<file path="src/rtl/opc_req_queue.sv">
// Operand-request queue: buffers two-operand bank/row requests in order and
// schedules register-bank reads, splitting same-bank/different-row pairs over two cycles.
module opc_req_queue #(
  parameter int DEPTH  = 4,
  parameter int ROW_W  = 3,
  parameter int BANK_W = 2,
  parameter int OC_W   = 2
) (
  input  logic                 clk,
  input  logic                 rst,
  input  logic                 ReqFIFO_2op_EN,
  input  logic [ROW_W-1:0]     rowid_a,
  input  logic [BANK_W-1:0]    bankid_a,
  input  logic [ROW_W-1:0]     rowid_b,
  input  logic [BANK_W-1:0]    bankid_b,
  input  logic [OC_W-1:0]      ocid_IU_OC,
  input  logic                 rd_hold,
  output logic                 req_full,
  output logic                 req_empty,
  output logic [3:0]           bank_rd_en,
  output logic [4*ROW_W-1:0]   bank_rd_row,
  output logic                 grant_valid,
  output logic [OC_W-1:0]      grant_ocid,
  output logic [1:0]           grant_opmask
);

  localparam int PTR_W = (DEPTH > 1) ? $clog2(DEPTH) : 1;
  localparam int CNT_W = PTR_W + 1;
  localparam int NBANK = 4;

  localparam logic [0:0] HEAD_NEW    = 1'b0;
  localparam logic [0:0] HEAD_B_ONLY = 1'b1;

  logic [OC_W-1:0]   oc_mem     [DEPTH];
  logic [ROW_W-1:0]  row_a_mem  [DEPTH];
  logic [BANK_W-1:0] bank_a_mem [DEPTH];
  logic [ROW_W-1:0]  row_b_mem  [DEPTH];
  logic [BANK_W-1:0] bank_b_mem [DEPTH];

  logic [PTR_W-1:0]       wr_ptr_reg, rd_ptr_reg;
  logic [CNT_W-1:0]       count_reg, count_next;
  logic [0:0]             state_reg, state_next;
  logic [NBANK-1:0]       en_reg, en_next;
  logic [NBANK*ROW_W-1:0] row_reg, row_next;
  logic                   gv_reg;
  logic [OC_W-1:0]        goc_reg, goc_next;
  logic [1:0]             mask_reg;

  logic              push, pop, issue, serve_a, serve_b, conflict;
  logic [OC_W-1:0]   head_oc;
  logic [ROW_W-1:0]  head_row_a, head_row_b;
  logic [BANK_W-1:0] head_bank_a, head_bank_b;

  assign req_full  = (count_reg == CNT_W'(DEPTH));
  assign req_empty = (count_reg == '0);

  assign head_oc     = oc_mem[rd_ptr_reg];
  assign head_row_a  = row_a_mem[rd_ptr_reg];
  assign head_bank_a = bank_a_mem[rd_ptr_reg];
  assign head_row_b  = row_b_mem[rd_ptr_reg];
  assign head_bank_b = bank_b_mem[rd_ptr_reg];

  assign push     = ReqFIFO_2op_EN && !req_full;
  assign issue    = !req_empty && !rd_hold;
  assign conflict = (head_bank_a == head_bank_b) && (head_row_a != head_row_b);
  // A is served only on the first visit; B is served unless it has to wait for a second cycle.
  assign serve_a  = issue && (state_reg == HEAD_NEW);
  assign serve_b  = issue && ((state_reg == HEAD_B_ONLY) || !conflict);
  assign pop      = serve_b;

  assign count_next = count_reg + CNT_W'(push) - CNT_W'(pop);
  assign goc_next   = issue ? head_oc : '0;

  always_comb begin
    state_next = state_reg;
    if (issue)
      state_next = ((state_reg == HEAD_NEW) && conflict) ? HEAD_B_ONLY : HEAD_NEW;
  end

  // Per-bank decode; a same-bank same-row pair lights one bank for both operands.
  generate
    for (genvar gi = 0; gi < NBANK; gi++) begin : g_bank
      logic hit_a, hit_b;
      assign hit_a = serve_a && (head_bank_a == BANK_W'(gi));
      assign hit_b = serve_b && (head_bank_b == BANK_W'(gi));
      assign en_next[gi] = hit_a || hit_b;
      assign row_next[gi*ROW_W +: ROW_W] = hit_a ? head_row_a :
                                           hit_b ? head_row_b : '0;
    end
  endgenerate

  always_ff @(posedge clk) begin
    if (push) begin
      oc_mem[wr_ptr_reg]     <= ocid_IU_OC;
      row_a_mem[wr_ptr_reg]  <= rowid_a;
      bank_a_mem[wr_ptr_reg] <= bankid_a;
      row_b_mem[wr_ptr_reg]  <= rowid_b;
      bank_b_mem[wr_ptr_reg] <= bankid_b;
    end
  end

  always_ff @(posedge clk) begin
    if (!rst) begin
      wr_ptr_reg <= '0;
      rd_ptr_reg <= '0;
      count_reg  <= '0;
      state_reg  <= HEAD_NEW;
      en_reg     <= '0;
      row_reg    <= '0;
      gv_reg     <= 1'b0;
      goc_reg    <= '0;
      mask_reg   <= '0;
    end else begin
      if (push) wr_ptr_reg <= wr_ptr_reg + PTR_W'(1);
      if (pop)  rd_ptr_reg <= rd_ptr_reg + PTR_W'(1);
      count_reg <= count_next;
      state_reg <= state_next;
      en_reg    <= en_next;
      row_reg   <= row_next;
      gv_reg    <= issue;
      goc_reg   <= goc_next;
      mask_reg  <= {serve_b, serve_a};
    end
  end

  assign bank_rd_en   = en_reg;
  assign bank_rd_row  = row_reg;
  assign grant_valid  = gv_reg;
  assign grant_ocid   = goc_reg;
  assign grant_opmask = mask_reg;

endmodule

</file>
<file path="config.mk">
export PLATFORM = asap7
export DESIGN_NAME = opc_req_queue
export DESIGN_NICKNAME = d
export VERILOG_FILES = /design/src/rtl/opc_req_queue.sv
export SDC_FILE = /design/constraint.sdc
export NUM_CORES = 1
export LEC_CHECK = 0
export BUFFER_PORTS_ARGS = -buffer_cell BUFx2_ASAP7_75t_R
export CAP_MARGIN = 20
export CORE_UTILIZATION = 64
export CORNER = BC
export DETAILED_ROUTE_END_ITERATION = 8
export HOLD_SLACK_MARGIN = 8.0
export PLACE_DENSITY = 0.95
export SETUP_SLACK_MARGIN = 2.0
export SKIP_CTS_REPAIR_TIMING = 1
export SYNTH_ARGS = -nofsm -noshare
export SYNTH_HDL_FRONTEND = slang
export SYNTH_SLANG_ARGS = --single-unit
</file>
<file path="constraint.sdc">
# times in ps, capacitances in fF
create_clock -name clk -period 560 [get_ports clk]
set_input_delay 28 -clock clk [delete_from_list [all_inputs] [get_ports clk]]
set_output_delay 28 -clock clk [all_outputs]
set_load 2 [all_outputs]
</file>
<file path="asap7_excerpts/config.mk">
# Excerpt of asap7/config.mk
# A value set with ?= is a default, which the design's own settings replace.
export DONT_USE_CELLS          = *x1p*_ASAP7* *xp*_ASAP7*
export DONT_USE_CELLS          += SDF* ICG*
export IO_PLACER_H             ?= M4
export IO_PLACER_V             ?= M5
export MIN_ROUTING_LAYER       ?= M2
export MIN_CLK_ROUTING_LAYER   ?= M4
export MAX_ROUTING_LAYER       ?= M7
</file>
<file path="asap7_excerpts/tech.lef">
# Excerpt of asap7/lef/asap7_tech_1x_201209.lef
LAYER M2
  TYPE ROUTING ;
  DIRECTION HORIZONTAL ;
  WIDTH 0.018 ;
  PITCH 0.045 0.036 ;
END M2
LAYER M3
  TYPE ROUTING ;
  DIRECTION VERTICAL ;
  PITCH 0.036 ;
  WIDTH 0.018 ;
END M3
LAYER M4
  TYPE ROUTING ;
  DIRECTION HORIZONTAL ;
  PITCH 0.048 ;
  WIDTH 0.024 ;
END M4
LAYER M5
  TYPE ROUTING ;
  DIRECTION VERTICAL ;
  PITCH 0.048 ;
  WIDTH 0.024 ;
END M5
LAYER M6
  TYPE ROUTING ;
  DIRECTION HORIZONTAL ;
  PITCH 0.064 ;
  WIDTH 0.032 ;
END M6
LAYER M7
  TYPE ROUTING ;
  DIRECTION VERTICAL ;
  PITCH 0.064 ;
  WIDTH 0.032 ;
  TYPE ROUTING ;
  DIRECTION VERTICAL ;
END M7
# Excerpt of asap7/lef/asap7sc7p5t_28_R_1x_220121a.lef
SITE asap7sc7p5t
  CLASS CORE ;
  SIZE 0.054 BY 0.270 ;
END asap7sc7p5t
</file>
<file path="asap7_excerpts/setRC.tcl">
# Excerpt of asap7/setRC.tcl
# Resistance in kohm and capacitance in fF, per um of wire. Final timing uses extracted values instead.
set_layer_rc -layer M2 -resistance 4.62311E-02 -capacitance 1.84542E-01
set_layer_rc -layer M3 -resistance 3.63251E-02 -capacitance 1.53955E-01
set_layer_rc -layer M4 -resistance 2.03083E-02 -capacitance 1.89434E-01
set_layer_rc -layer M5 -resistance 1.93005E-02 -capacitance 1.71593E-01
set_layer_rc -layer M6 -resistance 1.18619E-02 -capacitance 1.76146E-01
set_layer_rc -layer M7 -resistance 1.25311E-02 -capacitance 1.47030E-01
set_wire_rc -signal -resistance 3.23151E-02 -capacitance 1.73323E-01
set_wire_rc -clock -resistance 5.13971E-02 -capacitance 1.44549E-01
</file>
<file path="asap7_excerpts/cells.lib">
/* An excerpt, not the whole library; the values are those that the flow read. Cells: for some kinds
   of gate, the type with the most instances after synthesis (run 1). Some cells of the worst setup
   path after layout (run 1) are included. Delay tables are given for some arcs of that path, cut to
   the rows and columns near its slews and loads. Of an arc's conditions, only those that set its
   delay on the path are kept. Units and nominal conditions, the same in each file, are given once.
   Other cells, attributes and tables are omitted. */
/* asap7/lib/NLDM/asap7sc7p5t_AO_RVT_FF_nldm_211120.lib.gz */
library (asap7sc7p5t_AO_RVT_FF_nldm_211120) {
  delay_model : table_lookup;
  capacitive_load_unit (1,ff);
  leakage_power_unit : "1pW";
  time_unit : "1ps";
  voltage_unit : "1V";
  input_threshold_pct_fall : 50;
  input_threshold_pct_rise : 50;
  nom_temperature : 0;
  nom_voltage : 0.77;
  output_threshold_pct_fall : 50;
  output_threshold_pct_rise : 50;
  slew_lower_threshold_pct_fall : 10;
  slew_lower_threshold_pct_rise : 10;
  slew_upper_threshold_pct_fall : 90;
  slew_upper_threshold_pct_rise : 90;
  operating_conditions (PVT_0P77V_0C) {
    process : 1;
    temperature : 0;
    voltage : 0.77;
  }
  cell (AO21x1_ASAP7_75t_R) {
    area : 0.08748;
    leakage_power () {
      value : 82.0151;
    }
    pin (Y) {
      direction : output;
      function : "(A1 * A2) + (B)";
    }
    pin (A1) {
      direction : input;
      capacitance : 0.620008;
    }
    pin (A2) {
      direction : input;
      capacitance : 0.634173;
    }
    pin (B) {
      direction : input;
      capacitance : 0.634463;
    }
  }
}
/* asap7/lib/NLDM/asap7sc7p5t_INVBUF_RVT_FF_nldm_220122.lib.gz */
library (asap7sc7p5t_INVBUF_RVT_FF_nldm_211120) {
  lu_table_template (delay_template_7x7_x1) {
    variable_1 : input_net_transition;
    variable_2 : total_output_net_capacitance;
  }
  cell (BUFx3_ASAP7_75t_R) {
    area : 0.08748;
    pin (Y) {
      direction : output;
      function : "A";
      timing () {
        related_pin : "A";
        timing_sense : positive_unate;
        timing_type : combinational;
        cell_fall (delay_template_7x7_x1) {
          index_1 ("80, 160, 320");
          index_2 ("5.76, 11.52, 23.04");
          values ( \
            "32.795, 37.8172, 47.0131", \
            "42.1467, 47.4446, 56.6964", \
            "55.6697, 61.3955, 71.0156" \
          );
        }
      }
    }
    pin (A) {
      direction : input;
      capacitance : 0.693513;
    }
  }
}
/* asap7/lib/NLDM/asap7sc7p5t_SIMPLE_RVT_FF_nldm_211120.lib.gz */
library (asap7sc7p5t_SIMPLE_RVT_FF_nldm_250407) {
  lu_table_template (delay_template_7x7) {
    variable_1 : input_net_transition;
    variable_2 : total_output_net_capacitance;
  }
  cell (AND2x2_ASAP7_75t_R) {
    area : 0.08748;
    pin (Y) {
      direction : output;
      function : "(A * B)";
      timing () {
        related_pin : "B";
        timing_sense : positive_unate;
        timing_type : combinational;
        cell_rise (delay_template_7x7) {
          index_1 ("5, 10, 20");
          index_2 ("1.44, 2.88");
          values ( \
            "14.5526, 17.064", \
            "16.0074, 18.5079", \
            "18.674, 21.1732" \
          );
        }
      }
    }
    pin (A) {
      direction : input;
      capacitance : 0.565527;
    }
    pin (B) {
      direction : input;
      capacitance : 0.577011;
    }
  }
  cell (FAx1_ASAP7_75t_R) {
    area : 0.20412;
    pin (CON) {
      direction : output;
      function : "(!A * !B) + (!A * !CI) + (!B * !CI)";
      timing () {
        related_pin : "CI";
        timing_sense : negative_unate;
        timing_type : combinational;
        when : "(A * !B)";
        cell_fall (delay_template_7x7) {
          index_1 ("20, 40, 80");
          index_2 ("0.72, 1.44");
          values ( \
            "15.3452, 18.5059", \
            "19.2568, 23.4233", \
            "24.2047, 29.6151" \
          );
        }
      }
    }
    pin (SN) {
      direction : output;
      function : "(A * B * !CI) + (A * !B * CI) + (!A * B * CI) + (!A * !B * !CI)";
    }
    pin (A) {
      direction : input;
      capacitance : 2.04328;
    }
    pin (B) {
      direction : input;
      capacitance : 2.24198;
    }
    pin (CI) {
      direction : input;
      capacitance : 1.65129;
    }
  }
  cell (NOR2x1_ASAP7_75t_R) {
    area : 0.08748;
    cell_leakage_power : 45.8729;
    leakage_power () {
      value : 45.8729;
    }
    pin (Y) {
      direction : output;
      function : "(!A * !B)";
    }
    pin (A) {
      direction : input;
      capacitance : 1.08944;
    }
    pin (B) {
      direction : input;
      capacitance : 1.10419;
    }
  }
  cell (OR4x2_ASAP7_75t_R) {
    area : 0.11664;
    pin (Y) {
      direction : output;
      function : "(A) + (B) + (C) + (D)";
      timing () {
        related_pin : "A";
        timing_sense : positive_unate;
        timing_type : combinational;
        cell_fall (delay_template_7x7) {
          index_1 ("10, 20");
          index_2 ("1.44, 2.88, 5.76");
          values ( \
            "28.9466, 32.2239, 37.4677", \
            "31.5545, 34.8224, 40.0703" \
          );
        }
      }
    }
    pin (A) {
      direction : input;
      capacitance : 0.656953;
    }
    pin (B) {
      direction : input;
      capacitance : 0.61397;
    }
    pin (C) {
      direction : input;
      capacitance : 0.611683;
    }
    pin (D) {
      direction : input;
      capacitance : 0.629715;
    }
  }
  cell (XNOR2x2_ASAP7_75t_R) {
    area : 0.16038;
    pin (Y) {
      direction : output;
      function : "(A * B) + (!A * !B)";
      timing () {
        related_pin : "B";
        timing_sense : non_unate;
        timing_type : combinational;
        cell_rise (delay_template_7x7) {
          index_1 ("5, 10, 20, 40");
          index_2 ("1.44, 2.88");
          values ( \
            "20.2804, 22.5535", \
            "21.748, 24.0141", \
            "24.3823, 26.647", \
            "27.984, 30.251" \
          );
        }
      }
    }
    pin (A) {
      direction : input;
      capacitance : 1.08224;
    }
    pin (B) {
      direction : input;
      capacitance : 1.01434;
    }
  }
}
/* asap7/lib/NLDM/asap7sc7p5t_SEQ_RVT_FF_nldm_220123.lib */
library (asap7sc7p5t_SEQ_RVT_FF_nldm_220123) {
  lu_table_template (delay_template_7x7) {
    variable_1 : input_net_transition;
    variable_2 : total_output_net_capacitance;
  }
  cell (DFFHQNx1_ASAP7_75t_R) {
    area : 0.2916;
    leakage_power () {
      value : 150.698;
    }
    pin (QN) {
      direction : output;
      function : "IQN";
      timing () {
        related_pin : "CLK";
        timing_sense : non_unate;
        timing_type : rising_edge;
        cell_fall (delay_template_7x7) {
          index_1 ("10, 20, 40");
          index_2 ("11.52, 23.04, 46.08");
          values ( \
            "66.7169, 93.9906, 147.409", \
            "69.46, 96.7046, 150.123", \
            "73.3693, 100.627, 154.045" \
          );
        }
      }
    }
    pin (CLK) {
      direction : input;
      capacitance : 0.52201;
    }
    pin (D) {
      direction : input;
      capacitance : 0.62135;
    }
    ff (IQN,IQNN) {
      clocked_on : "CLK";
      next_state : "!D";
    }
  }
}
</file>
* Word level (Yosys, flattened, before mapping)
Memory sizes are Yosys's and may differ from the RTL's. A register that Yosys moved wholly into a read port is not among the register bits. Index checks and enable logic that the tools add are counted.
Cells by class: reductions and logical operators 28, equality and inequality tests 9, muxes and demuxes 19, bitwise operators 1, $add $sub $neg 4
Operator list (number):
- $mux 3 | 8
- $mux 2 | 8
- $logic_and 1x1->1 | 14
- $eq 2x2->1 const B | 4
- $logic_not 1->1 | 5
- $logic_or 1x1->1 | 5
- $add 2x1->2 const B | 2
- $eq 2x1->1 const B | 2
- $logic_not 2->1 | 2
- $add 3x1->3 | 1
- $eq 3x3->1 const B | 1
- $logic_not 3->1 | 1
- $mux 1 | 3
- $ne 3x3->1 | 1
- $sub 3x1->3 | 1
- $eq 2x2->1 | 1
- $reduce_and 2->1 | 1
- $not 1->1 | 1
Word-level totals: memories kept 5, output and inout bits 23, input bits 16, RAM bits 48, bits in registers 27
Memory list:
- row_a_mem | depth 4, width 3, rd ports 1, clocked after memory_dff 1, write ports 1, RTL line 35 | logic [ROW_W-1:0] row_a_mem [DEPTH];
- row_b_mem | depth 4, width 3, rd ports 1, clocked after memory_dff 1, write ports 1, RTL line 37 | logic [ROW_W-1:0] row_b_mem [DEPTH];
- bank_a_mem | depth 4, width 2, rd ports 1, clocked after memory_dff 1, write ports 1, RTL line 36 | logic [BANK_W-1:0] bank_a_mem [DEPTH];
- bank_b_mem | depth 4, width 2, rd ports 1, clocked after memory_dff 1, write ports 1, RTL line 38 | logic [BANK_W-1:0] bank_b_mem [DEPTH];
- oc_mem | depth 4, width 2, rd ports 1, clocked after memory_dff 1, write ports 1, RTL line 34 | logic [OC_W-1:0] oc_mem [DEPTH];

* Depth between registers and ports, before layout
Gate-level depths: netlist (run 1).
depth after elaboration 8, depth in mapped cells 14, mapped depth without buffers 11

* Worst setup path after synthesis (run 1)
No wires, ideal clock.
kind flip-flop to flip-flop, from reg (tool-made name), to reg count_reg[2], stages on the path, launching flop included 15, arrival time 292.6 ps, setup time 15.0 ps, path buffers 3, slack 252.4 ps, path through DFFHQNx1 BUFx6f BUFx12f INVx2 OAI21x1 AO21x1 XOR2x2 OR4x1 BUFx6f AO21x2 AOI21x1 FAx1 XNOR2x2 XNOR2x2 AND2x2
RTL lines:
- end signal: assignment | RTL line 116 | count_reg <= count_next;
- end: declaration | RTL line 41 | logic [CNT_W-1:0] count_reg, count_next;

* Use of the excerpt's cells after synthesis (run 1)
Cells by type:
- DFFHQNx1 | number 79, area of all instances 23.036 um^2
- AO21x1 | number 64, area of all instances 5.599 um^2
- NOR2x1 | number 57, area of all instances 4.986 um^2
- AND2x2 | number 16, area of all instances 1.400 um^2
- XNOR2x2 | number 7, area of all instances 1.123 um^2
- BUFx3 | number 3, area of all instances 0.262 um^2
- FAx1 | number 1, area of all instances 0.204 um^2
- OR4x2 | number 1, area of all instances 0.117 um^2
- types not in the excerpt (21) | number 200, area of all instances 17.729 um^2
- total | number 428, area of all instances 54.456 um^2

* Slew, load and delay along the final worst setup path (run 1)
Loads are pin plus wire capacitance. Wire resistance can move a delay away from a plain table lookup.
Launch: kind flip-flop to flip-flop, clock arrival at the launching flip-flop 48.2 ps
Arc by arc:
- DFFHQNx1 | pins CLK to QN, transitions rise to fall, wire delay to the input 0.0 ps, input transition 29.7 ps, load capacitance 15.08 fF, arc delay 78.5 ps, arrival at the output 126.7 ps
- BUFx3 | pins A to Y, transitions fall to fall, wire delay to the input 2.9 ps, input transition 87.5 ps, load capacitance 16.28 fF, arc delay 41.4 ps, arrival at the output 171.0 ps
- AND2x2 | pins B to Y, transitions fall to fall, wire delay to the input 2.5 ps, input transition 34.7 ps, load capacitance 1.41 fF, arc delay 22.2 ps, arrival at the output 195.7 ps
- AOI21x1 | pins B to Y, transitions fall to rise, wire delay to the input 0.1 ps, input transition 8.0 ps, load capacitance 4.06 fF, arc delay 17.0 ps, arrival at the output 212.8 ps
- NOR3x1 | pins B to Y, transitions rise to fall, wire delay to the input 0.4 ps, input transition 34.9 ps, load capacitance 0.77 fF, arc delay 15.2 ps, arrival at the output 228.4 ps
- OR4x2 | pins A to Y, transitions fall to fall, wire delay to the input 0.1 ps, input transition 15.7 ps, load capacitance 3.16 fF, arc delay 34.1 ps, arrival at the output 262.5 ps
- AO21x1 | pins A2 to Y, transitions fall to fall, wire delay to the input 0.4 ps, input transition 17.0 ps, load capacitance 6.53 fF, arc delay 30.7 ps, arrival at the output 293.6 ps
- AO21x2 | pins A1 to Y, transitions fall to fall, wire delay to the input 1.2 ps, input transition 37.4 ps, load capacitance 3.79 fF, arc delay 30.2 ps, arrival at the output 325.0 ps
- AOI21x1 | pins A2 to Y, transitions fall to rise, wire delay to the input 0.6 ps, input transition 15.3 ps, load capacitance 1.72 fF, arc delay 12.5 ps, arrival at the output 338.0 ps
- FAx1 | pins CI to CON, transitions rise to fall, wire delay to the input 0.1 ps, input transition 21.4 ps, load capacitance 1.04 fF, arc delay 17.0 ps, arrival at the output 355.2 ps
- XNOR2x2 | pins B to Y, transitions fall to rise, wire delay to the input 0.1 ps, input transition 24.6 ps, load capacitance 1.13 fF, arc delay 24.7 ps, arrival at the output 380.0 ps
- XNOR2x2 | pins B to Y, transitions rise to rise, wire delay to the input 0.1 ps, input transition 8.4 ps, load capacitance 0.71 fF, arc delay 20.1 ps, arrival at the output 400.2 ps
- AND2x2 | pins B to Y, transitions rise to rise, wire delay to the input 0.1 ps, input transition 7.2 ps, load capacitance 0.67 fF, arc delay 13.9 ps, arrival at the output 414.1 ps
End of the path: arrival time 414.1 ps, required time 599.7 ps, slack 185.6 ps

==> impl_summary.log, run 1 <==
[metrics] outcome: finished clean
[metrics] cells after synthesis: 428
[metrics] highest net fanout along the worst path: 18
[metrics] final worst slack: 186 ps
[metrics] clock latency at the later pin of the worst-skew pair: 49 ps
[metrics] leakage power total: 37.3 nW
[metrics] CP arrival: 414 ps
[metrics] kind of start point of the critical path: register
[metrics] remaining global-route overflow: 0
[metrics] routed wire length on M3: 441 um
[metrics] number of global-route vias before repair: 3,400
[metrics] net count of the mapped netlist: 445
[metrics] share of total power in sequential cells: 39.1%
[metrics] layout net count: 494
[metrics] switching share of total power: 36.0%
[metrics] most frequent cells after synthesis: 79 x DFFHQNx1, 64 x AO21x1, 57 x NOR2x1
[metrics] number of setup violations in the final report: 0
[metrics] # H-tree levels: 3
[metrics] class of the most critical hold timing path: input pin to register
[metrics] required time at the endpoint of the critical path: 600 ps
[metrics] Final Hold Fails: 0
[metrics] clock share of power: 13.5%
[metrics] starting utilization of the core area: 66.6%
[metrics] GRT Resource Usage Total: 8.69%
[metrics] CTS Sinks: 79
[metrics] Comb pwr share: 47.4%
[metrics] portion of the post-synthesis area used by sequential elements: 42.3%
[metrics] Post-Place Worst Slack: 189 ps
[metrics] net switching power of the design: 0.000411 W
[metrics] number of register bits inferred by synthesis: 79
[metrics] cts bufs inserted: 9
[metrics] worst hold path startpoint: ReqFIFO_2op_EN
[metrics] First DRT Iteration DRCs: 62
[metrics] Die H: 11.2 um
[metrics] routed length on M2: 316 um
[metrics] synth warn: 1
[metrics] router iterations before antenna repair: 2
[metrics] synthesized area divided by synthesized cell count: 0.127 um^2
[metrics] Pwr per Cell Area: 18,800 nW/um^2
[metrics] residual antenna-violating net count after detailed routing: 0
[metrics] total via count after detailed routing: 3,655
[metrics] IO Pins: 39
[metrics] worst setup skew after layout: 4.89 ps
[metrics] wire length reported by the detailed router: 867 um
[metrics] minimum hold slack: 14.2 ps
[metrics] die footprint: 126 um^2
[metrics] f_max: 2670 MHz
[metrics] number of distinct standard cells referenced by the synthesized netlist: 29
[metrics] wire length of the first global-routing pass: 1.43 mm
[metrics] number of antenna diodes: 0
[metrics] number of DRC violations after detailed routing: 0
[metrics] M4 Wirelength: 83 um
[metrics] # placed instances: 507
[metrics] Floorplan Core Area: 81.8 um^2
[metrics] unrepaired setup endpoints after global routing: false
[metrics] fraction of synthesis flops using an asynchronous set or reset pin: 0%
[metrics] post-route clock period utilization: 66.9%
[metrics] buffer type at the clock tree root: BUFx2
[metrics] floorplan die width: 11.2 um
[metrics] area growth from synthesis to layout: 11.4%
[metrics] post-DR wirelength/cell: 1.58 um
[metrics] fraction of layout instances using a drive strength above 1: 33.0%
[metrics] worst supply voltage drop on vdd: 4450 uV
[metrics] slew of the pin with the lowest slew margin: 169 ps
[metrics] cell type with the largest total area after synthesis: DFFHQNx1
[metrics] HPWL Detailed: 621 um
[metrics] number of I/O port buffers: 38
[metrics] non-filler cells in the finished layout: 548
[metrics] Core Rows: 33
[metrics] TritonCTS clock tree: done
[metrics] gp weighted congestion: 0.597
[metrics] largest net degree at the start of global routing: 31
[metrics] Synth area leaders: DFFHQNx1 42%, AO21x1 10%, NOR2x1 9.2%
[metrics] Critical Setup Path Class: register to register
[metrics] max-slew violations: 0
[metrics] Max Root-Sink Buffers: 2
[metrics] clock-pin slew on the worst setup and hold paths: 30 ps
[metrics] internal power summed over all cells: 0.000731 W
[metrics] average vias per placed instance: 6.67
[metrics] max_cap viols: 0
[metrics] Main synth FF type: DFFHQNx1
[metrics] Syn Std Cell Area: 54.5 um^2
[metrics] top-count cell post-synth: DFFHQNx1
[metrics] CP endpoint kind: register
[metrics] worst max-slew margin expressed relative to the limit: 47.1%
[metrics] area fraction of the dominant cell type after synthesis: 42.3%
[metrics] Layout fillers: 413
[metrics] Final Critical Period: 374 ps
[metrics] final-layout setup total negative slack: 0 ps
## through the flow
stage	total power (W)	util (%)	cell area (um^2)
detailed placement	0.000989	69.6	56.9
floorplan	0.000944	-	54.5
finish	0.00114	74.2	60.7
global placement	0.000979	69.6	56.9
global route	0.00118	74.2	60.7
CTS	0.00114	71.9	58.8
## critical path, cell delays in order, from the launching register on
cell      delay [ps]
DFFHQNx1          79
BUFx3             41
AND2x2            22
AOI21x1           17
NOR3x1            15
OR4x2             34
AO21x1            31
AO21x2            30
AOI21x1           12
FAx1              17
XNOR2x2           25
XNOR2x2           20
AND2x2            14
## final timing paths
path / slack [ps] / cells past startpoint / end
setup / recovery: 186 / 12 / count_reg[2]$_SDFF_PN0_
hold / removal: 14 / 5 / wr_ptr_reg[0]$_SDFFE_PN0P_
setup reg to reg: 186 / 12 / count_reg[2]$_SDFF_PN0_
hold reg to reg: 50 / 2 / wr_ptr_reg[0]$_SDFFE_PN0P_
## power by group through the flow
stage | clock (W) | sequential, W | combinational, W
detailed placement | 0 | 0.000455 | 0.000533
floorplan | 0 | 0.000437 | 0.000507
finish | 0.000154 | 0.000446 | 0.000542
global placement | 0 | 0.000455 | 0.000524
CTS | 0.000155 | 0.000446 | 0.000535
global route | 0.000161 | 0.000452 | 0.000564
## cell families after synthesis
family                     after synthesis  synth area share (%)
AOI/OAI and AO/OA                      124                  22.8
xor gates and xnor gates                10                  2.95
adders and majority gates                1                 0.375
buffers and inverters                   74                  8.22
DFF                                     79                  42.3
and+or+nand+nor                        140                  23.3
## layout by cell type, fill, tap and decap left out, types with 7 or more instances in the layout
cell type / n
AO21x1: 64
OA211x2: 24
OR2x2: 8
AND3x1: 11
NOR2x1: 57
AND4x1: 13
AOI21x1: 7
OAI21x1: 9
DFFHQNx1: 79
XNOR2x2: 7
OA21x2: 12
AND2x2: 16
NAND2x1: 24
INVx1: 46
BUFx2: 73
## metal layers
| metal | GRT usage (%) | share of wire (%) |
|---|---|---|
| M2 | 18.0 | 36 |
| M3 | 18.5 | 51 |
| M4 | 2.49 | 9.6 |
| M5 | 3.28 | 3.0 |
| M6 | 0 | 0 |
| M7 | 0 | 0 |
## layout make-up
class / instances / area [um^2] / area share [%]
Multi-Input combinational cell: 275 / 26.9 / 44.4
Clock buffer: 14 / 1.75 / 2.88
Tap cell: 66 / 1.92 / 3.17
Clock inverter: 2 / 0.190 / 0.313
Timing Repair Buffer: 64 / 4.68 / 7.72
Inverter: 48 / 2.13 / 3.51
Sequential cell: 79 / 23.0 / 38.0
Power figures use the tool's default switching activity.
==> run 2, diff against run 1 <==
--- a/config.mk
+++ b/config.mk
@@ -7,11 +7,11 @@
 export LEC_CHECK = 0
 export BUFFER_PORTS_ARGS = -buffer_cell BUFx2_ASAP7_75t_R
 export CAP_MARGIN = 20
-export CORE_UTILIZATION = 64
+export CORE_UTILIZATION = 59
 export CORNER = BC
 export DETAILED_ROUTE_END_ITERATION = 8
 export HOLD_SLACK_MARGIN = 8.0
-export PLACE_DENSITY = 0.95
+export PLACE_DENSITY = 0.91
 export SETUP_SLACK_MARGIN = 2.0
 export SKIP_CTS_REPAIR_TIMING = 1
 export SYNTH_ARGS = -nofsm -noshare
==> constraint.sdc (replaced) <==
# times in ps, capacitances in fF
create_clock -name clk -period 385 [get_ports clk]
set_input_delay 19.25 -clock clk [delete_from_list [all_inputs] [get_ports clk]]
set_output_delay 19.25 -clock clk [all_outputs]
set_load 2 [all_outputs]
==> impl_summary.log, run 2 (synthesized netlist as in run 1, its figures left out) <==
[metrics] highest net fanout along the worst path: 35 (+17)
[metrics] die footprint: 135 um^2 (+6.9%)
[metrics] Pwr per Cell Area: 27,400 nW/um^2 (+46%)
[metrics] # placed instances: 513 (+1.2%)
[metrics] share of total power in sequential cells: 37.0% (-2.1 points)
[metrics] number of I/O port buffers: 38 (unchanged)
[metrics] clock latency at the later pin of the worst-skew pair: 48 ps (about the same)
[metrics] fraction of layout instances using a drive strength above 1: 36.4% (+3.4 points)
[metrics] residual antenna-violating net count after detailed routing: 0 (unchanged)
[metrics] required time at the endpoint of the critical path: 425 ps (-174 ps)
[metrics] Floorplan Core Area: 90.3 um^2 (+10%)
[metrics] clock share of power: 14.9% (+1.4 points)
[metrics] remaining global-route overflow: 0 (unchanged)
[metrics] starting utilization of the core area: 60.3% (-6.3 points)
[metrics] slew of the pin with the lowest slew margin: 165 ps (-4.56 ps)
[metrics] clock-pin slew on the worst setup and hold paths: 28 ps (about the same)
[metrics] Global Route M2 Usage: 18.1% (+0.12 points)
[metrics] class of the most critical hold timing path: input pin to register
[metrics] f_max: 2910 MHz (+9.0%)
[metrics] post-DR wirelength/cell: 1.57 um (-0.49%)
[metrics] unrepaired setup endpoints after global routing: false
[metrics] wire length of the first global-routing pass: 1.45 mm (+1.3%)
[metrics] worst setup skew after layout: 4.65 ps (-0.239 ps)
[metrics] HPWL Detailed: 651 um (+4.8%)
[metrics] leakage power total: 39.0 nW (+4.4%)
[metrics] total via count after detailed routing: 3,712 (+1.6%)
[metrics] buffer type at the clock tree root: BUFx2
[metrics] post-route clock period utilization: 89.2% (+22 points)
[metrics] net switching power of the design: 0.000607 W (+48%)
[metrics] kind of start point of the critical path: register
[metrics] endpoint of the most critical setup path: count_reg[2]$_SDFF_PN0_
[metrics] CTS Sinks: 79 (unchanged)
[metrics] wire length reported by the detailed router: 910 um (+5.0%)
[metrics] Layout fillers: 422 (+2.2%)
[metrics] M3 capacity usage during global routing: 16.0% (-2.5 points)
[metrics] most used cells in the layout excluding fill and tap cells: 97 x BUFx2, 79 x DFFHQNx1, 64 x AO21x1
[metrics] First DRT Iteration DRCs: 79 (+27%)
[metrics] cts bufs inserted: 9 (unchanged)
[metrics] largest net degree at the start of global routing: 36 (+16%)
[metrics] router iterations before antenna repair: 4 (+2)
[metrics] terminus of the critical flop-to-flop path: count_reg[2]$_SDFF_PN0_
[metrics] worst setup slack for register-to-register paths: 42 ps (-144 ps)
[metrics] floorplan die width: 11.6 um (+3.4%)
[metrics] final-layout setup total negative slack: 0 ps (unchanged)
[metrics] area growth from synthesis to layout: 15.8%
[metrics] layout net count: 520 (+5.3%)
[metrics] number of global-route vias before repair: 3,311 (-2.6%)
[metrics] Comb pwr share: 48.1% (+0.7 points)
[metrics] Die H: 11.6 um (+3.4%)
[metrics] Core Rows: 35 (+6.1%)
[metrics] max-slew violations: 0 (unchanged)
[metrics] Max Root-Sink Buffers: 2 (unchanged)
[metrics] non-filler cells in the finished layout: 578 (+5.5%)
[metrics] number of DRC violations after detailed routing: 0 (unchanged)
[metrics] worst supply voltage drop on vdd: 6560 uV (+48%)
[metrics] TritonCTS clock tree: done
[metrics] number of antenna diodes: 0 (unchanged)
[metrics] worst max-slew margin expressed relative to the limit: 48.5% (+1.4 points)
[metrics] internal power summed over all cells: 0.00112 W (+53%)
[metrics] most common cell after layout, fill and taps aside: BUFx2
[metrics] CP endpoint kind: register
[metrics] Critical Setup Path Class: register to register
[metrics] max_cap viols: 0 (unchanged)
[metrics] CP arrival: 384 ps (-30 ps)
[metrics] outcome: finished clean
[metrics] # H-tree levels: 3 (unchanged)
[metrics] IO Pins: 39 (unchanged)
[metrics] Final Critical Period: 343 ps (-31.0 ps)
[metrics] gp weighted congestion: 0.628 (+5.3%)
[metrics] average vias per placed instance: 6.42 (-3.7%)
[metrics] switching share of total power: 35.1% (-0.81 points)
[metrics] GRT busiest layer: M2
[metrics] grt M4 use: 3.04% (+0.56 points)
[metrics] number of setup violations in the final report: 0 (unchanged)
[metrics] GRT Resource Usage Total: 8.17% (-0.52 points)
[metrics] cell depth of the worst flop-to-flop path: 12 (unchanged)
[metrics] Final Hold Fails: 0 (unchanged)
==> run 2: changes by cell type in the layout (fill, tap and decap cells not counted), sizes merged <==
cell	previous run	this run
BUF	78	105
INV	50	49
==> run 2: how the worst min path moves through the flow <==
stage | cells past startpoint | slack (ps) | end | start
3_5_place_dp | 2 | 39 | bank_a_mem[0][0]$_DFFE_PP_ | bankid_a[0]
6_report | 4 | 12 | oc_mem[1][1]$_DFFE_PP_ | ocid_IU_OC[1]
5_1_grt | 4 | 10 | oc_mem[1][1]$_DFFE_PP_ | ocid_IU_OC[1]
2_1_floorplan | 1 | 23 | bank_b_mem[0][1]$_DFFE_PP_ | bankid_b[1]
4_1_cts | 2 | -16 | bank_a_mem[0][0]$_DFFE_PP_ | bankid_a[0]
3_3_place_gp | 2 | 38 | oc_mem[3][0]$_DFFE_PP_ | ocid_IU_OC[0]
==> run 2: final cells by class <==
class	instances	area (um^2)	area share (%)
Tap cell	70	2.04	3.24
Inverter	48	2.13	3.38
Sequential cell	79	23.0	36.5
Timing Repair Buffer	90	6.60	10.5
Clock buffer	15	2.19	3.47
Clock inverter	1	0.102	0.162
Multi-Input combinational cell	275	26.9	42.7
==> run 2: worst max-delay path, cell delays in order, from the launching register on <==
cell and delay [ps]:
DFFHQNx1 39, BUFx3 35, NAND2x1 10, OA211x2 28, AO21x1 27, XOR2x2 25
OR4x1 43, AO21x2 29, AOI21x1 13, FAx1 17, XNOR2x2 25, XNOR2x2 20
AND2x2 14
==> run 2: power by group through the flow <==
| stage | clock (W) | combinational, W | sequential [W] |
|---|---|---|---|
| 2_1_floorplan | 0 | 0.000737 | 0.000636 |
| 3_3_place_gp | 0 | 0.000776 | 0.000653 |
| 3_5_place_dp | 0 | 0.000790 | 0.000653 |
| 4_1_cts | 0.000258 | 0.000793 | 0.000640 |
| 5_1_grt | 0.000267 | 0.000865 | 0.000648 |
| 6_report | 0.000257 | 0.000831 | 0.000640 |
==> run 2: through the flow <==
stage	total power, W	area (um^2)	hold slack [ps]	setup WS, ps	util [%]
after floorplan	0.00137	54.5	22.8	77.4	-
after global placement	0.00143	57.2	38.4	46.2	63.3
after detailed placement	0.00144	57.2	38.5	40.3	63.3
after CTS	0.00169	59.5	-16.0	40.3	65.8
after global routing	0.00178	63.0	9.76	29.9	69.8
final	0.00173	63.0	11.8	41.6	69.8
==> run 2: layer usage <==
metal	part of all wire, %	wire length [um]
M4	8.2	75
M6	0	0
M5	3.5	32
M2	39	356
M7	0	0
M3	49	446
==> run 3, diff against run 2 <==
==> constraint.sdc (replaced) <==
# times in ps, capacitances in fF
create_clock -name clk -period 385 [get_ports clk]
set_input_delay 77 -clock clk [delete_from_list [all_inputs] [get_ports clk]]
set_output_delay 77 -clock clk [all_outputs]
set_load 2 [all_outputs]
==> impl_summary.log, run 3 (synthesized netlist as in run 1, its figures left out) <==
[metrics] die footprint: 135 um^2 (unchanged)
[metrics] Critical Setup Path Class: register to register
[metrics] CTS Sinks: 79 (unchanged)
[metrics] internal power summed over all cells: 0.00110 W (-2.3%)
[metrics] clock latency at the later pin of the worst-skew pair: 48 ps (about the same)
[metrics] required time at the endpoint of the critical path: 426 ps (about the same)
[metrics] worst supply voltage drop on vdd: 6490 uV (-1.2%)
[metrics] clock-pin slew on the worst setup and hold paths: 30 ps (about the same)
[metrics] router iterations before antenna repair: 4 (unchanged)
[metrics] # H-tree levels: 3 (unchanged)
[metrics] max_cap viols: 0 (unchanged)
[metrics] area growth from synthesis to layout: 9.21%
[metrics] kind of start point of the critical path: register
[metrics] most common cell type on the critical path: XNOR2x2
[metrics] CP endpoint kind: register
[metrics] leakage power total: 36.8 nW (-5.5%)
[metrics] worst setup skew after layout: 4.44 ps (-0.217 ps)
[metrics] CP arrival: 383 ps (about the same)
[metrics] stage delay of the slowest cell on the critical path: 43 ps (about the same)
[metrics] starting utilization of the core area: 60.3% (unchanged)
[metrics] f_max: 2920 MHz (+0.14%)
[metrics] post-layout utilization of the core: 65.8% (-4.0 points)
[metrics] number of I/O port buffers: 38 (unchanged)
[metrics] unrepaired setup endpoints after global routing: false
[metrics] remaining global-route overflow: 0 (unchanged)
[metrics] IO Pins: 39 (unchanged)
[metrics] wire length reported by the detailed router: 862 um (-5.3%)
[metrics] number of antenna diodes: 0 (unchanged)
[metrics] layout net count: 471 (-9.4%)
[metrics] post-DR wirelength/cell: 1.63 um (+3.5%)
[metrics] Final Hold Fails: 0 (unchanged)
[metrics] Comb pwr share: 47.0% (-1.1 points)
[metrics] Die H: 11.6 um (unchanged)
[metrics] number of global-route vias before repair: 3,311 (unchanged)
[metrics] cts bufs inserted: 9 (unchanged)
[metrics] minimum hold slack: 42.7 ps (+30.9 ps)
[metrics] most used cells in the layout excluding fill and tap cells: 79 x DFFHQNx1, 64 x AO21x1, 57 x NOR2x1
[metrics] slew of the pin with the lowest slew margin: 163 ps (-1.76 ps)
[metrics] residual antenna-violating net count after detailed routing: 0 (unchanged)
[metrics] largest net degree at the start of global routing: 36 (unchanged)
[metrics] clock share of power: 15.2% (+0.3 points)
[metrics] Core Rows: 35 (unchanged)
[metrics] average vias per placed instance: 6.59 (+2.6%)
[metrics] number of DRC violations after detailed routing: 0 (unchanged)
[metrics] cell with the largest stage delay on the worst path: OR4x1
[metrics] buffer type at the clock tree root: BUFx2
[metrics] floorplan die width: 11.6 um (unchanged)
[metrics] TritonCTS clock tree: done
[metrics] class of the most critical hold timing path: input pin to register
[metrics] gp weighted congestion: 0.628 (unchanged)
[metrics] outcome: finished clean
[metrics] post-route clock period utilization: 89.1% (-0.13 points)
[metrics] worst max-slew margin expressed relative to the limit: 49.1% (+0.55 points)
[metrics] fraction of layout instances using a drive strength above 1: 29.6% (-6.8 points)
[metrics] GRT Resource Usage Total: 8.17% (unchanged)
[metrics] share of total power in sequential cells: 37.8% (+0.8 points)
[metrics] final-layout setup total negative slack: 0 ps (unchanged)
[metrics] wire length of the first global-routing pass: 1.45 mm (unchanged)
[metrics] net switching power of the design: 0.000596 W (-1.8%)
[metrics] Final Critical Period: 343 ps (-0.489 ps)
[metrics] switching share of total power: 35.3% (+0.11 points)
[metrics] total via count after detailed routing: 3,487 (-6.1%)
[metrics] First DRT Iteration DRCs: 71 (-10%)
[metrics] Pwr per Cell Area: 28,400 nW/um^2 (+3.8%)
[metrics] list of cells traversed by the critical path: BUFx3 -> INVx2 -> OAI21x1 -> AO21x1 -> XOR2x2 -> OR4x1 -> AO21x2 -> AOI21x1 -> FAx1 -> XNOR2x2 -> XNOR2x2 -> AND2x2
[metrics] max-slew violations: 0 (unchanged)
[metrics] number of setup violations in the final report: 0 (unchanged)
[metrics] highest net fanout along the worst path: 35 (unchanged)
[metrics] Max Root-Sink Buffers: 2 (unchanged)
[metrics] HPWL Detailed: 651 um (unchanged)
[metrics] most common cell after layout, fill and taps aside: DFFHQNx1
[metrics] Floorplan Core Area: 90.3 um^2 (unchanged)
## run 3: changes by cell type in the layout (fill, tap and decap cells not counted)
cell	previous run	this run
BUFx2	97	48
## run 3: critical path: cells and delay by family, from the launching register on
kind	cells	cell delay (ps)
simple gates	2	57
fa+ha+maj	1	17
xor+xnor	3	71
flops	1	39
buf+inv	2	65
compound gates	4	83
## run 3: final timing paths
| path | start | to | slack [ps] | cells after the start |
|---|---|---|---|---|
| setup / recovery | register | count_reg[2]$_SDFF_PN0_ | 42 | 12 |
| hold / removal | bankid_a[0] | bank_a_mem[0][0]$_DFFE_PP_ | 43 | 2 |
| setup reg to reg | register | count_reg[2]$_SDFF_PN0_ | 42 | 12 |
| hold reg to reg | row_b_mem[2][1]$_DFFE_PP_ | row_b_mem[2][1]$_DFFE_PP_ | 51 | 2 |
## run 3: power groups by stage
stage	Sequential [W]	Clock (W)	Combinational, W
6_report	0.000640	0.000256	0.000796
5_1_grt	0.000648	0.000267	0.000829
4_1_cts	0.000640	0.000258	0.000793
2_1_floorplan	0.000636	0	0.000737
3_3_place_gp	0.000653	0	0.000776
3_5_place_dp	0.000653	0	0.000790
## run 3: routing by layer
layer,wire [um],track usage [%],vias up
M7,0,0,-
M6,0,0,0
M5,32,3.00,0
M4,73,3.04,30
M3,414,16.0,180
M2,341,18.1,1813
M1,-,-,1464
## run 3: cell type report
class	count	area (um^2)
Multi-Input combinational cell	275	26.9
Clock buffer	15	2.19
Inverter	48	2.13
Sequential cell	79	23.0
Tap cell	70	2.04
Timing Repair Buffer	41	3.03
Clock inverter	1	0.102
Fill cell	449	30.9
## run 3: stage by stage
step | cell area (um^2) | worst slack [ps] | power (W) | std cells
after floorplan | 54.5 | 77.4 | 0.00137 | 428
after global placement | 57.2 | 46.2 | 0.00143 | 513
after detailed placement | 57.2 | 40.3 | 0.00144 | 513
after CTS | 59.5 | 40.3 | 0.00169 | 529
after global routing | 59.5 | 29.9 | 0.00174 | 529
final | 59.5 | 42.1 | 0.00169 | 529
